===== config.mk =====
export PLATFORM = asap7
export DESIGN_NAME = saturate_scale_agc
export DESIGN_NICKNAME = d
export VERILOG_FILES = /design/src/rtl/saturate_scale_agc.sv
export SDC_FILE = /design/constraint.sdc
export NUM_CORES = 1
export LEC_CHECK = 0
export ABC_AREA = 1
export BUFFER_PORTS_ARGS = -buffer_cell BUFx2_ASAP7_75t_R
export CAP_MARGIN = 10
export CORE_ASPECT_RATIO = 1.2
export CORE_MARGIN = 0.75
export CORE_UTILIZATION = 55
export CORNER = BC
export DETAILED_ROUTE_END_ITERATION = 10
export GPL_TIMING_DRIVEN = 0
export PLACE_DENSITY_LB_ADDON = 0.15
export SLEW_MARGIN = 20
export SYNTH_ARGS = -nofsm -noshare
export SYNTH_HDL_FRONTEND = slang
export SYNTH_SLANG_ARGS = --single-unit

===== constraint.sdc =====
# times in ps, capacitances in fF
create_clock -name clk_i -period 691 [get_ports clk_i]
set_input_delay 138.2 -clock clk_i [delete_from_list [all_inputs] [get_ports clk_i]]
set_output_delay 138.2 -clock clk_i [all_outputs]
set_load 2 [all_outputs]

===== src/rtl/saturate_scale_agc.sv =====
// Purpose: reduces NSAMP signed samples per clock to OUT_W-bit offset-binary codes with
//   per-lane magnitude and GT/LT threshold flags, and counts those flags over a
//   programmable window for the AGC loop.
// Latency: 2 clocks dat_i -> out_o/abs_o/gt_o/lt_o. Full throughput; the datapath never
//   stalls. Window results are held on count_valid_o until ack_i.
// Ports: clk_i, rst_ni (async, active low); en_i, dat_i (lane enable and samples);
//   thresh_i (magnitude threshold for flags); period_i, start_i, ack_i (window control);
//   out_o, abs_o, gt_o, lt_o (per-lane results); gt_count_o, lt_count_o,
//   count_valid_o, busy_o (window results and status).
module saturate_scale_agc #(
  parameter int NSAMP = 8,
  parameter int IN_W  = 18,
  parameter int OUT_W = 5,
  parameter int LSB   = 4,
  parameter int CNT_W = 24,
  parameter int AW    = CNT_W + $clog2(NSAMP + 1)
) (
  input  logic                      clk_i,
  input  logic                      rst_ni,
  input  logic                      en_i,
  input  logic [NSAMP*IN_W-1:0]     dat_i,
  input  logic [OUT_W-2:0]          thresh_i,
  input  logic [CNT_W-1:0]          period_i,
  input  logic                      start_i,
  input  logic                      ack_i,
  output logic [NSAMP*OUT_W-1:0]    out_o,
  output logic [NSAMP*(OUT_W-1)-1:0] abs_o,
  output logic [NSAMP-1:0]          gt_o,
  output logic [NSAMP-1:0]          lt_o,
  output logic [AW-1:0]             gt_count_o,
  output logic [AW-1:0]             lt_count_o,
  output logic                      count_valid_o,
  output logic                      busy_o
);

  localparam int MW  = OUT_W - 1;           // magnitude width
  localparam int PW  = $clog2(NSAMP + 1);   // popcount width
  localparam int TOP = LSB + OUT_W - 2;     // highest input bit that lands in the code
  localparam logic [OUT_W-1:0] MID = {1'b1, {MW{1'b0}}};

  // ---------------- stage 1 ----------------
  logic [NSAMP*IN_W-1:0] dat_q;
  logic                  en_q;
  logic [NSAMP-1:0]      inb_d, inb_q;

  // A sample fits when everything from TOP up is pure sign extension.
  for (genvar k = 0; k < NSAMP; k++) begin : g_inb
    logic [IN_W-1-TOP:0] hi;
    assign hi       = dat_i[k*IN_W+TOP +: IN_W-TOP];
    assign inb_d[k] = (&hi) | ~(|hi);
  end

  // ---------------- stage 2 (combinational part) ----------------
  logic [NSAMP*OUT_W-1:0] out_d;
  logic [NSAMP*MW-1:0]    abs_d;
  logic [NSAMP-1:0]       gt_d, lt_d;

  for (genvar k = 0; k < NSAMP; k++) begin : g_lane
    logic          s, r, ge;
    logic [MW-1:0] b, m, mag;
    assign s   = dat_q[k*IN_W + IN_W - 1];
    assign b   = dat_q[k*IN_W + LSB +: MW];
    assign r   = dat_q[k*IN_W + LSB - 1];
    // The round bit is jammed into bit 0 instead of added, so the code can never
    // carry out of range and needs no second saturation.
    assign m   = {b[MW-1:1], b[0] | r};
    // One's-complement magnitude keeps the negative side symmetric with the positive.
    assign mag = s ? ~m : m;
    assign ge  = (mag >= thresh_i);

    assign out_d[k*OUT_W +: OUT_W] = !en_q     ? MID :
                                     !inb_q[k] ? {OUT_W{~s}} : {~s, m};
    assign abs_d[k*MW +: MW]       = !en_q     ? '0 :
                                     !inb_q[k] ? '1 : mag;
    // Saturated lanes are always flagged on their sign side.
    assign gt_d[k] = en_q & ~s & (~inb_q[k] | ge);
    assign lt_d[k] = en_q &  s & (~inb_q[k] | ge);
  end

  // Only sign, code and round bits of the registered samples are consumed.
  logic unused_dat;
  assign unused_dat = ^dat_q;

  always_ff @(posedge clk_i or negedge rst_ni) begin
    if (!rst_ni) begin
      dat_q <= '0;
      en_q  <= 1'b0;
      inb_q <= '0;
      out_o <= {NSAMP{MID}};
      abs_o <= '0;
      gt_o  <= '0;
      lt_o  <= '0;
    end else begin
      dat_q <= dat_i;
      en_q  <= en_i;
      inb_q <= inb_d;
      out_o <= out_d;
      abs_o <= abs_d;
      gt_o  <= gt_d;
      lt_o  <= lt_d;
    end
  end

  // ---------------- window counting ----------------
  typedef enum logic [1:0] {IDLE = 2'd0, RUN = 2'd1, DONE = 2'd2} state_t;
  state_t state_q, state_d;

  logic [CNT_W-1:0] rem_q;
  logic [AW-1:0]    acc_gt_q, acc_lt_q;
  logic [PW-1:0]    pop_gt, pop_lt;
  logic [AW:0]      sum_gt, sum_lt;
  logic [AW-1:0]    sat_gt, sat_lt;
  logic             last;

  always_comb begin
    pop_gt = '0;
    pop_lt = '0;
    for (int k = 0; k < NSAMP; k++) begin
      pop_gt = pop_gt + PW'(gt_o[k]);
      pop_lt = pop_lt + PW'(lt_o[k]);
    end
  end

  assign sum_gt = {1'b0, acc_gt_q} + (AW+1)'(pop_gt);
  assign sum_lt = {1'b0, acc_lt_q} + (AW+1)'(pop_lt);
  assign sat_gt = sum_gt[AW] ? '1 : sum_gt[AW-1:0];
  assign sat_lt = sum_lt[AW] ? '1 : sum_lt[AW-1:0];
  assign last   = (rem_q == CNT_W'(1));

  always_comb begin
    state_d = state_q;
    case (state_q)
      IDLE:    if (start_i) state_d = RUN;
      RUN:     if (last)    state_d = DONE;
      DONE:    if (ack_i)   state_d = IDLE;
      default:              state_d = IDLE;
    endcase
  end

  always_ff @(posedge clk_i or negedge rst_ni) begin
    if (!rst_ni) state_q <= IDLE;
    else         state_q <= state_d;
  end

  always_ff @(posedge clk_i or negedge rst_ni) begin
    if (!rst_ni) begin
      rem_q      <= '0;
      acc_gt_q   <= '0;
      acc_lt_q   <= '0;
      gt_count_o <= '0;
      lt_count_o <= '0;
    end else if (state_q == IDLE && start_i) begin
      // A zero period still runs a single-cycle window.
      rem_q    <= (period_i == '0) ? CNT_W'(1) : period_i;
      acc_gt_q <= '0;
      acc_lt_q <= '0;
    end else if (state_q == RUN) begin
      rem_q    <= rem_q - CNT_W'(1);
      acc_gt_q <= sat_gt;
      acc_lt_q <= sat_lt;
      if (last) begin
        gt_count_o <= sat_gt;
        lt_count_o <= sat_lt;
      end
    end
  end

  assign busy_o        = (state_q == RUN);
  assign count_valid_o = (state_q == DONE);

endmodule


# After elaboration in Yosys (flattened, before gate mapping)

Index checks and enable logic that the tools add are counted.
W data, S select, Z words.

Memory bits (writable): 0
Memories: 0
Flip-flop bits (word level): 379
Bits of input ports: 177
Memory bits (read-only): 0
Output and inout port bits: 146
Latch bits: 0

Equality and inequality tests: 6
Bitwise gates (word level): 89
Muxes and demuxes: 53
Divide/modulo/power cells: 0
Multiply operators: 0
Reduce and logical (&&, ||, !) cells: 22
Shifts and indexed selects: 0
$lt $le $gt $ge: 8
Add/sub/neg operators: 17

Operators by type and width:

| cell                    | count |
|---|---|
| $mux W28                | 6 |
| $mux W4                 | 32 |
| $reduce_and A11 Y1      | 8 |
| $reduce_or A11 Y1       | 8 |
| $mux W24                | 3 |
| $add A28 B4 Y29         | 2 |
| $mux W5                 | 8 |
| $add A4 B1 Y4           | 8 |
| $and A1 B1 Y1           | 32 |
| $ge A4 B4 Y1            | 8 |
| $not A4 Y4              | 8 |
| $not A1 Y1              | 25 |
| $eq A24 B1 Y1 const B   | 1 |
| $logic_not A24 Y1       | 1 |
| $or A1 B1 Y1            | 24 |
| $sub A24 B1 Y24 const B | 1 |
| $add A3 B1 Y4           | 2 |
| $add A2 B1 Y3           | 2 |
| $mux W2                 | 3 |
| $pmux W2 S3             | 1 |
| $reduce_and A3 Y1       | 2 |
| $add A1 B1 Y2           | 2 |
| $ne A2 B2 Y1 const B    | 2 |
| $eq A2 B1 Y1 const B    | 1 |
| 5 further kinds         | 5 |

# Logic depth before layout (Yosys ltp)

Gate-level depths: netlist of the first run.

Depth in word-level cells: 11
Depth in mapped cells: 16
Depth with buffers taken out: 15

# Least setup slack after synthesis of the first run

OpenSTA, ideal clock, no wires.

Path type: flip-flop to flip-flop
From: reg gt_o[1]
To: reg gt_count_o[26]
Buffers on the path: 1
Stages on the path, launching flop included: 17
Slack: 245.4 ps
Setup time: 6.4 ps
Arrival: 439.2 ps
Path through: DFFASRHQNx1 -> FAx1 -> FAx1 -> INVx1 -> FAx1 -> INVx1 -> FAx1 -> FAx1 -> NAND2x1 -> AOI21x1 -> NAND3x2 -> INVx4 -> NAND2x2 -> INVx6 -> BUFx12f -> AOI21x1 -> OAI21x1

Cells in the longest elaborated chain, start to end: 9

Ends and longest elaborated chain:

| element                    | RTL line | text |
|---|---|---|
| start, declared            | 28       | `output logic [NSAMP-1:0] gt_o,` |
| start signal, assigned     | 99       | `gt_o <= gt_d;` |
| $add A1 B1 Y2              | 119      | `pop_gt = pop_gt + PW'(gt_o[k]);` |
| $add A2 B1 Y3              | 119      |  |
| $add A3 B1 Y4              | 119      |  |
| $add A4 B1 Y4 (4 in a row) | 119      |  |
| $add A28 B4 Y29            | 124      | `assign sum_gt = {1'b0, acc_gt_q} + (AW+1)'(pop_gt);` |
| $mux W28                   | 126      | `assign sat_gt = sum_gt[AW] ? '1 : sum_gt[AW-1:0];` |
| end signal, assigned       | 162      | `gt_count_o <= sat_gt;` |
| end, declared              | 30       | `output logic [AW-1:0] gt_count_o,` |

Every way passes these cells.
A chain may end at the register's enable or synchronous reset.

# Worst setup path in the final report of the first run

From: reg gt_o[3]
To: reg gt_count_o[24]

Cells in the longest elaborated chain, start to end: 7

Ends and longest elaborated chain:

| element                    | RTL line |
|---|---|
| $add A3 B1 Y4              | 119 |
| $add A4 B1 Y4 (4 in a row) | 119 |
| $add A28 B4 Y29            | 124 |
| $mux W28                   | 126 |

Every way passes these cells.

==> impl_metrics.json, run 1 <==
{
  "outcome": "finished, final reports clean",
  "setup-violations-final": 0,
  "drt-vias-per-instance": 6.70,
  "synthDominantAreaCellType": "DFFASRHQNx1",
  "critPathArrivalTime_ps": 549,
  "pre_cts_ws_ps": 204,
  "post_synth.cell_area_avg_um2": 0.143,
  "power.density_cell_area_mw_per_mm2": 6860,
  "fill_cells": 2192,
  "tns_ps": 0,
  "postCtsSetupBuffers": 0,
  "critical_path_class": "flop to flop",
  "highest_net_fanout_along_the_worst_path": 10,
  "synth_top_flop_cell": "DFFASRHQNx1",
  "yosysUniqueCellTypes": 40,
  "gpl.final_weighted_congestion": 0.574,
  "crit_path_start_kind": "flop",
  "post_route_cells_drive_above_1_share_pct": 27.1,
  "synthesis.area_um2": 227,
  "floorplan.initialDensity_pct": 55.4,
  "setup_ws_ps": 200,
  "synthDominantCellAreaShare_pct": 47.2,
  "cts-root-to-sink-buffers": 3,
  "num_antenna_cells": 0,
  "hold_buffers": 0,
  "maxClockFrequency_mhz": 2040,
  "grt_pass1_wl_um": 7430,
  "worst_skew_pair.late_latency_ps": 67,
  "grt_busiest_layer": "M3",
  "worst_setup_hold_path_clk_slew_ps": 15,
  "m4_usage_pct": 5.11,
  "postRouteWirelength_um": 4710,
  "fin_crit_ps": 491,
  "overall_die_area_um2": 476,
  "postLayoutCoreUtil_pct": 66.8,
  "dp_hpwl_um": 3820,
  "cts_max_level": 1,
  "worst_endpoint_required_time_ps": 750,
  "count_leader_synth": "INVx1",
  "yosysWarningCount": 1,
  "vdd_drop_max_mv": 2.79,
  "cts_made_buffers": 16,
  "timing.max_cap.violations": 0,
  "use_m3_pct": 27.0,
  "ys_async_sr_fraction_pct": 100,
  "seq_total_area_yosys_pct": 47.2,
  "fp.coreArea_um2": 410,
  "cts_tree": "done",
  "first_global_vias": 15072,
  "synth_top_cells_by_count": "INVx1, DFFASRHQNx1, NAND2x1",
  "maxSlewViolCount": 0,
  "die_w_um": 20.0,
  "cts_resized": 0,
  "synth-seq-cells": 283,
  "timing.final.crit_share_pct": 71.0,
  "timing.slew.headroom_pct": 43.0,
  "number_of_top_level_design_ports": 323,
  "num_vias": 15807,
  "grt_util_m2_pct": 23.7,
  "static-leakage-power_nw": 142,
  "first_iter_violations": 356,
  "max_slew.worst_pin.slew_ps": 182,
  "port_buffer_cells": 295,
  "grt_overflow": 0,
  "syn2layout_area_growth_pct": 20.5,
  "critical_path.endpoint_type": "flop",
  "power_mw": 1.88,
  "drt-pass1-iter-count": 4,
  "postSynthCellCount": 1588,
  "avgRoutedWirePerCell_um": 2.00,
  "final-hold-violation-count": 0,
  "finish.net_count": 2373,
  "holdWs_ps": 38.9,
  "detail-route-antenna-nets": 0,
  "finClkSkew_ps": 7.31,
  "grt_usage_pct": 11.9,
  "synth.top_cells.by_area": "DFFASRHQNx1, NAND2x1, OAI21x1",
  "die_h_um": 23.8,
  "drc": 0,
  "pin_count_of_the_biggest_net_entering_global_routing": 91,
  "cts_root_buf": "BUFx8",
  "cts_num_sinks": 283,
  "std_cell_rows": 82,
  "worst_hold_path_type": "flop to flop",
  "rsz0062_at_grt": "no"
}
-- critical path: stages (launching register included) --
cell,delay [ps]
DFFASRHQNx1,52
FAx1,77
FAx1,65
INVx1,14
FAx1,50
INVx1,12
FAx1,26
FAx1,28
NAND2x1,19
AOI21x1,22
NAND3x2,23
INVx4,10
NAND2x2,17
INVx6,15
BUFx12f,20
AOI21x1,15
OAI21x1,8
-- layout make-up --
type	instances	area (um^2)	share of cell area [%]
sequential	283	107	39.2
clock inverter	7	1.39	0.506
inverter	296	13.1	4.79
tie	283	12.4	4.52
clock buffer	21	5.57	2.03
tap	164	4.78	1.75
buffer	64	4.94	1.81
timing repair buffer	298	22.6	8.24
multi-input combinational	944	102	37.2
-- layer usage --
layer,vias up,routed length [um]
M1,5981,-
M2,8691,1480
M3,975,2510
M4,160,586
M5,0,138
M6,0,0
M7,-,0
-- placed cells by master (no fill, tap or decap), drive strengths merged, types with 14 or more instances in the layout --
master and instances:
XNOR2 16, AND2 54, NOR2 105, NAND2 187
XOR2 56, AND5 14, INV 300, TIEHI 283
AO221 16, BUF 383, OAI22 19, NAND3 20
AO21 44, OA21 54, OAI21 121, OR4 30
AOI21 67, DFFASRHQN 283, AND3 63, AND4 22
-- power by group --
group          internal (mW)  switching (mW)
sequential             0.560          0.0770
combinational          0.319           0.464
clock                  0.233           0.225
total                   1.11           0.766
-- flip-flops by register name, summed over array words and instances (netlist names) --
signal,flops
lt_count_o,28
inb_q,8
abs_o,32
out_o,40
acc_gt_q,28
en_q,1
state_q,2
lt_o,8
gt_count_o,28
rem_q,24
dat_q,48
acc_lt_q,28
gt_o,8
-- logic make-up (layout without fill, tap and decap cells) --
kind of cell	after synthesis	count (layout)	synth area share (%)
AND/OR/NAND/NOR	517	517	21.4
buffers and inverters	360	686	7.95
AO/OA/AOI/OAI	336	336	16.9
flip-flops	283	283	47.2
XOR/XNOR	72	72	5.10
adder cells (fa/ha/maj)	19	19	1.42
other	1	283	0.0193
-- through the flow --
| step | cells | cell area, um^2 |
|---|---|---|
| floorplan | 1870 | 239 |
| global placement | 2329 | 266 |
| detailed placement | 2332 | 267 |
| CTS | 2360 | 274 |
| global route | 2360 | 274 |
| finish | 2360 | 274 |
-- final timing paths --
| path | startpoint | to | slack [ps] | cells after the start |
|---|---|---|---|---|
| min | rem_q[21]$_DFFE_PN0P_ | rem_q[21]$_DFFE_PN0P_ | 39 | 1 |
| max in group asynchronous | rst_ni | out_o[14]$_DFF_PN1_ | 458 | 2 |
| min reg2reg | rem_q[21]$_DFFE_PN0P_ | rem_q[21]$_DFFE_PN0P_ | 39 | 1 |
| min in group asynchronous | rst_ni | lt_count_o[19]$_DFFE_PN0P_ | 74 | 1 |
| max reg2reg | gt_o[3]$_DFF_PN0_ | gt_count_o[24]$_DFFE_PN0P_ | 200 | 16 |
| max | gt_o[3]$_DFF_PN0_ | gt_count_o[24]$_DFFE_PN0P_ | 200 | 16 |
No activity file was read; power rests on OpenSTA's default activity.
==> run 2, diff against run 1 <==
CORE_UTILIZATION = 52   (was 55)
clock period = 448 ps   (was 691 ps; I/O delays follow)
==> run 2 against run 1 <==
Via count is 0.66% higher. Sequential power is 54% higher. Clock skew about the same. Critical path depth down 1. Clock power is 57% higher. Flip-flop and latch count is the same. Total power increased by 57%. Wire length grew 2.8%. First-iteration DRC count grew 2.5%. Largest cell class unchanged.
==> impl_metrics.json, run 2 (synthesis results as in run 1) <==
{
  "critical_path.endpoint_type": "flop",
  "r2r.worst_path.cells": 15,
  "drc": 0,
  "cts_num_sinks": 283,
  "fill_cells": 2397,
  "fp.coreArea_um2": 432,
  "largest_registers": "dat_q: 48 flops, out_o: 40 flops, abs_o: 32 flops",
  "timing.critical_path.max_delay_family": "adder cells",
  "stdcell_area_um2": 276,
  "detailed_place.area_um2": 267,
  "last_element_of_the_critical_path": "acc_lt_q[13]$_DFFE_PN0P_",
  "power.density_cell_area_mw_per_mm2": 10700,
  "vdd_drop_max_mv": 5.08,
  "overall_die_area_um2": 502,
  "largest_register_ffs": 48,
  "highest_net_fanout_along_the_worst_path": 6,
  "maxSlewViolCount": 0,
  "gpl.final_weighted_congestion": 0.585,
  "port_buffer_cells": 295,
  "fin_crit_ps": 423,
  "dp_hpwl_um": 3900,
  "hold_buffers": 0,
  "floorplan.initialDensity_pct": 52.5,
  "grt_usage_pct": 11.6,
  "postLayoutCoreUtil_pct": 63.8,
  "number_of_top_level_design_ports": 323,
  "grt_overflow": 0,
  "final-hold-violation-count": 0,
  "reg2reg_end": "acc_lt_q[13]$_DFFE_PN0P_",
  "final_common_cell": "BUFx2",
  "timing.critical_path.from": "lt_o[1]$_DFF_PN0_",
  "timing.final.crit_share_pct": 94.5,
  "post_route_cells_drive_above_1_share_pct": 28.0,
  "cts_root_buf": "BUFx8",
  "worst_path_most_repeated_cell": "FAx1",
  "crit_path_start_kind": "flop",
  "cts-root-to-sink-buffers": 3,
  "cts_max_level": 1,
  "max_slew.worst_pin.slew_ps": 192,
  "finClkSkew_ps": 7.35,
  "maxClockFrequency_mhz": 2360,
  "outcome": "finished, final reports clean",
  "postRouteWirelength_um": 4840,
  "drt-pass1-iter-count": 4,
  "worst-path-buf-inv": 3,
  "worst_hold_path_type": "input port to flop",
  "timing.max_cap.violations": 0,
  "critPathArrivalTime_ps": 471,
  "die_h_um": 24.4,
  "worst_setup_hold_path_clk_slew_ps": 19,
  "slowest_delay_ps": 50,
  "cts_made_buffers": 16,
  "worst_endpoint_required_time_ps": 496,
  "avgRoutedWirePerCell_um": 2.03,
  "detail-route-antenna-nets": 0,
  "worstPathCellList": "FAx1, FAx1, INVx1, FAx1, INVx1, FAx1, BUFx3, AND2x2, AOI21x1, AOI21x1, OAI22x1, NAND2x2, OR2x2, AOI21x1, OAI21x1",
  "worst_r2r_startpoint": "lt_o[1]$_DFF_PN0_",
  "num_antenna_cells": 0,
  "rsz0062_at_grt": "no",
  "critical_path_class": "flop to flop",
  "pin_count_of_the_biggest_net_entering_global_routing": 86,
  "static-leakage-power_nw": 144,
  "timing.slew.headroom_pct": 40.0,
  "first_iter_violations": 365,
  "die_w_um": 20.6,
  "cts_tree": "done",
  "std_cell_rows": 84,
  "setup-violations-final": 0,
  "grt_pass1_wl_um": 7600,
  "top_register": "dat_q",
  "worst-path-stages": 15,
  "num_vias": 15912,
  "finish.net_count": 2396,
  "syn2layout_area_growth_pct": 21.5,
  "most-common-layout-cells": "BUFx2, INVx1, DFFASRHQNx1, TIEHIx1, NAND2x1",
  "drt-vias-per-instance": 6.67,
  "crit_path_top_delay_cell": "DFFASRHQNx1",
  "worst_skew_pair.late_latency_ps": 66,
  "first_global_vias": 15317,
  "setup.reg_to_reg.worst_slack_ps": 25
}
## run 2: stage by stage
step | hold slack (ps) | setup slack (ps) | total power, mW | instances | setup TNS, ps
finish | 18.4 | 24.6 | 2.94 | 2386 | 0
floorplan | 36.9 | 2.45 | 2.02 | 1870 | 0
global placement | 38.0 | -150 | 2.20 | 2333 | -3551
CTS | 17.4 | 2.64 | 2.94 | 2373 | 0
detailed placement | 38.4 | -38.0 | 2.21 | 2336 | -1546
global route | 15.9 | 1.41 | 3.04 | 2386 | 0
## run 2: final cells by class
class	instances	area, um^2	share of cell area [%]
inverter	296	13.1	4.75
timing repair buffer	321	24.6	8.91
tie	283	12.4	4.49
sequential	283	107	38.9
clock inverter	3	0.496	0.180
tap	168	4.90	1.78
clock buffer	24	6.15	2.23
buffer	64	5.06	1.83
multi-input combinational	944	102	36.9
## run 2: metal layers
metal | GRT usage, % | vias up | wire length [um]
M1 | - | 6025 | -
M2 | 23.8 | 8838 | 1600
M3 | 26.2 | 880 | 2580
M4 | 4.09 | 167 | 510
M5 | 2.37 | 2 | 149
M6 | 0 | 0 | 4
M7 | 0 | - | 0
## run 2: how the worst min path moves through the flow
stage | from | end | slack (ps) | cells after the start
2_1_floorplan | rem_q[21]$_DFFE_PN0P_ | rem_q[21]$_DFFE_PN0P_ | 37 | 1
3_3_place_gp | rem_q[21]$_DFFE_PN0P_ | rem_q[21]$_DFFE_PN0P_ | 38 | 1
3_5_place_dp | rem_q[21]$_DFFE_PN0P_ | rem_q[21]$_DFFE_PN0P_ | 38 | 1
4_1_cts | dat_i[76] | dat_q[76]$_DFF_PN0_ | 17 | 1
5_1_grt | dat_i[76] | dat_q[76]$_DFF_PN0_ | 16 | 1
6_report | dat_i[60] | dat_q[60]$_DFF_PN0_ | 18 | 1
## run 2: repair_timing
action,in CTS,in global routing
gates resized for setup,3,5
endpoints found under the setup margin,99,81
pin swaps,15,15
setup buffers,10,13
## run 2: power breakdown
part | switching, mW | total (mW) | internal (mW) | leakage [nW]
Clock | 0.333 | 0.719 | 0.386 | 6.29
Combinational | 0.729 | 1.24 | 0.512 | 106
Sequential | 0.119 | 0.983 | 0.864 | 32.1
==> run 3, diff against run 2 <==
ABC_AREA = default   (was 1)
BUFFER_PORTS_ARGS = default   (was -buffer_cell BUFx2_ASAP7_75t_R)
CORE_UTILIZATION = 55   (was 52)
DONT_BUFFER_PORTS = 1   (was default)
==> run 3 against run 2 <==
The flow now finishes with violations (setup timing). Sequential share of layout area up 3.7 points. Total power down 28%. Non-clock buffer count down 259. Cell count down 16%. Setup slack worse by 36 ps. Sequential power down 19%. Clock skew up 1.0 ps. Register-to-register slack worse by 36 ps. Clock-buffer cell count up 1.
==> impl_metrics.json, run 3 <==
{
  "drt-vias-per-instance": 7.85,
  "timing.final.crit_share_pct": 102,
  "m2_length_um": 1510,
  "finClkSkew_ps": 8.38,
  "postSynthCellCount": 1497,
  "worst_setup_hold_path_clk_slew_ps": 16,
  "grt_pass1_wl_um": 7680,
  "cts_root_buf": "BUFx8",
  "violated_checks": "setup timing",
  "yosysUniqueCellTypes": 45,
  "finish.net_count": 2020,
  "vdd_drop_max_mv": 3.40,
  "grt_overflow": 0,
  "drc": 0,
  "worst_endpoint_required_time_ps": 496,
  "seq_total_area_yosys_pct": 48.3,
  "pin_count_of_the_biggest_net_entering_global_routing": 284,
  "critical_path_class": "flop to flop",
  "maxSlewViolCount": 0,
  "grt_usage_pct": 13.0,
  "detailed_place.area_um2": 239,
  "post_synth.cell_area_avg_um2": 0.148,
  "num_antenna_cells": 0,
  "port_buffer_cells": 0,
  "fin_crit_ps": 459,
  "outcome": "complete, but fails checks",
  "worst-path-buf-inv": 4,
  "first_iter_violations": 477,
  "number_of_top_level_design_ports": 323,
  "setup-violations-final": 51,
  "syn2layout_area_growth_pct": 13.3,
  "synth.top_cells.by_area": "DFFASRHQNx1, OA21x2, INVx1",
  "cts-root-to-sink-buffers": 3,
  "largest_register_ffs": 48,
  "maxClockFrequency_mhz": 2180,
  "final-hold-violation-count": 0,
  "synthDominantCellAreaShare_pct": 48.3,
  "crit_path_start_kind": "flop",
  "overall_die_area_um2": 467,
  "fp.coreArea_um2": 400,
  "routed-wl-m4_um": 730,
  "crit_path_top_delay_cell": "DFFASRHQNx1",
  "cts_num_sinks": 283,
  "rsz0062_at_grt": "yes",
  "route.m3.wl_um": 2680,
  "synthesis.area_um2": 222,
  "largest_registers": "dat_q: 48 flops, out_o: 40 flops, abs_o: 32 flops",
  "timing.slew.headroom_pct": 4.38,
  "critPathArrivalTime_ps": 507,
  "cts_tree": "done",
  "highest_net_fanout_along_the_worst_path": 5,
  "die_h_um": 23.5,
  "worst_hold_path_type": "input port to async pin",
  "worst_skew_pair.late_latency_ps": 69,
  "timing.critical_path.max_delay_family": "adder cells",
  "critical_path.endpoint_type": "flop",
  "die_w_um": 19.8,
  "top_register": "dat_q",
  "std_cell_rows": 81,
  "count_leader_synth": "DFFASRHQNx1",
  "postLayoutCoreUtil_pct": 62.8,
  "avgRoutedWirePerCell_um": 2.57,
  "max_slew.worst_pin.slew_ps": 306,
  "static-leakage-power_nw": 138,
  "stdcell_area_um2": 252,
  "drt-pass1-iter-count": 4,
  "postRouteWirelength_um": 5150,
  "detail-route-antenna-nets": 0,
  "gpl.final_weighted_congestion": 0.590,
  "synth_top_cells_by_count": "DFFASRHQNx1, INVx1, OA21x2",
  "timing.max_cap.violations": 0,
  "floorplan.initialDensity_pct": 55.5,
  "synthDominantAreaCellType": "DFFASRHQNx1",
  "post_route_cells_drive_above_1_share_pct": 27.0,
  "num_vias": 15738,
  "synth-seq-cells": 283,
  "worst_path_most_repeated_cell": "FAx1",
  "dp_hpwl_um": 3830,
  "synth_top_flop_cell": "DFFASRHQNx1",
  "first_global_vias": 14261,
  "ys_async_sr_fraction_pct": 100,
  "hold_buffers": 0,
  "cts_max_level": 1,
  "cts_made_buffers": 16,
  "worstPathCellList": "FAx1, FAx1, INVx1, FAx1, INVx1, FAx1, FAx1, INVx1, OA22x2, AO221x2, OR2x6, OR3x2, OR2x6, BUFx12f, AND3x1, AOI21x1",
  "yosysWarningCount": 1,
  "setup_ws_ps": -11.2,
  "most-common-layout-cells": "DFFASRHQNx1, TIEHIx1, INVx1",
  "power.density_cell_area_mw_per_mm2": 8470,
  "slowest_delay_ps": 53
}
[run 3: final timing paths]
path | startpoint | to | slack, ps | cells after the start
hold / removal | rst_ni | dat_q[35]$_DFF_PN0_ | 4 | 0
max in group asynchronous | rst_ni | out_o[4]$_DFF_PN1_ | 265 | 1
min in group clk_i | dat_i[35] | dat_q[35]$_DFF_PN0_ | 9 | 0
setup / recovery | lt_o[0]$_DFF_PN0_ | lt_count_o[0]$_DFFE_PN0P_ | -11 | 16
setup reg to reg | lt_o[0]$_DFF_PN0_ | lt_count_o[0]$_DFFE_PN0P_ | -11 | 16
hold reg to reg | acc_gt_q[0]$_DFFE_PN0P_ | acc_gt_q[0]$_DFFE_PN0P_ | 38 | 1
[run 3: worst reg2reg max path: stages (launching register included)]
cell and delay, ps:
DFFASRHQNx1 53, FAx1 49, FAx1 34, INVx1 13, FAx1 44, INVx1 14, FAx1 23, FAx1 29
INVx1 12, OA22x2 20, AO221x2 30, OR2x6 22, OR3x2 31, OR2x6 27, BUFx12f 16, AND3x1 16
AOI21x1 11
[run 3: layer usage]
| metal | global-route usage (%) | vias to the layer above | share of wire, % |
|---|---|---|---|
| M1 | - | 5493 | - |
| M2 | 26.0 | 8737 | 29 |
| M3 | 28.6 | 1287 | 52 |
| M4 | 5.62 | 219 | 14 |
| M5 | 3.39 | 2 | 4.3 |
| M6 | 0 | 0 | 0 |
| M7 | 0 | - | 0 |
[run 3: stage by stage]
stage / power (mW) / hold slack (ps) / setup slack (ps) / cells / setup TNS (ps)
after CTS: 2.10 / 7.28 / -30.1 / 1987 / -1293
after global routing: 2.19 / 0.390 / -28.6 / 2004 / -1348
after floorplan: 1.29 / 36.9 / -39.5 / 1779 / -1667
final: 2.13 / 3.51 / -11.2 / 2004 / -367
after global placement: 1.33 / 38.6 / -79.1 / 1941 / -4232
after detailed placement: 1.34 / 38.6 / -83.2 / 1941 / -4703
[run 3: timing repair]
| action | in CTS | in global routing |
|---|---|---|
| setup endpoints to repair | 100 | 93 |
| pin swaps | 25 | 22 |
| gates resized for setup | 16 | 18 |
| gates cloned | 1 | 3 |
| setup buffers | 21 | 13 |
[run 3: area by class of cell]
type / instances / area [um^2]
fillers: 2113 / 149
tie cells: 283 / 12.4
plain buffers: 86 / 7.22
flip-flops and latches: 283 / 107
multi-input cells: 857 / 96.8
repair buffers: 40 / 4.75
inverters: 266 / 11.6
clock inverters: 2 / 0.160
well taps: 162 / 4.72
clock buffers: 25 / 6.65
[run 3: logic make-up (layout without fill, tap and decap cells)]
logic type / after synthesis / in the layout / share of synthesized area, %
buf+inv: 356 / 419 / 8.45
flops: 283 / 283 / 48.3
compound gates: 448 / 448 / 22.6
other cells: 1 / 283 / 0.0197
fa+ha+maj: 21 / 21 / 1.57
simple gates: 307 / 307 / 13.3
xor+xnor: 81 / 81 / 5.85
[run 3: power breakdown]
group / internal, mW / switching [mW]
Sequential: 0.744 / 0.0492
Combinational: 0.303 / 0.283
Clock: 0.417 / 0.334
Total: 1.46 / 0.666
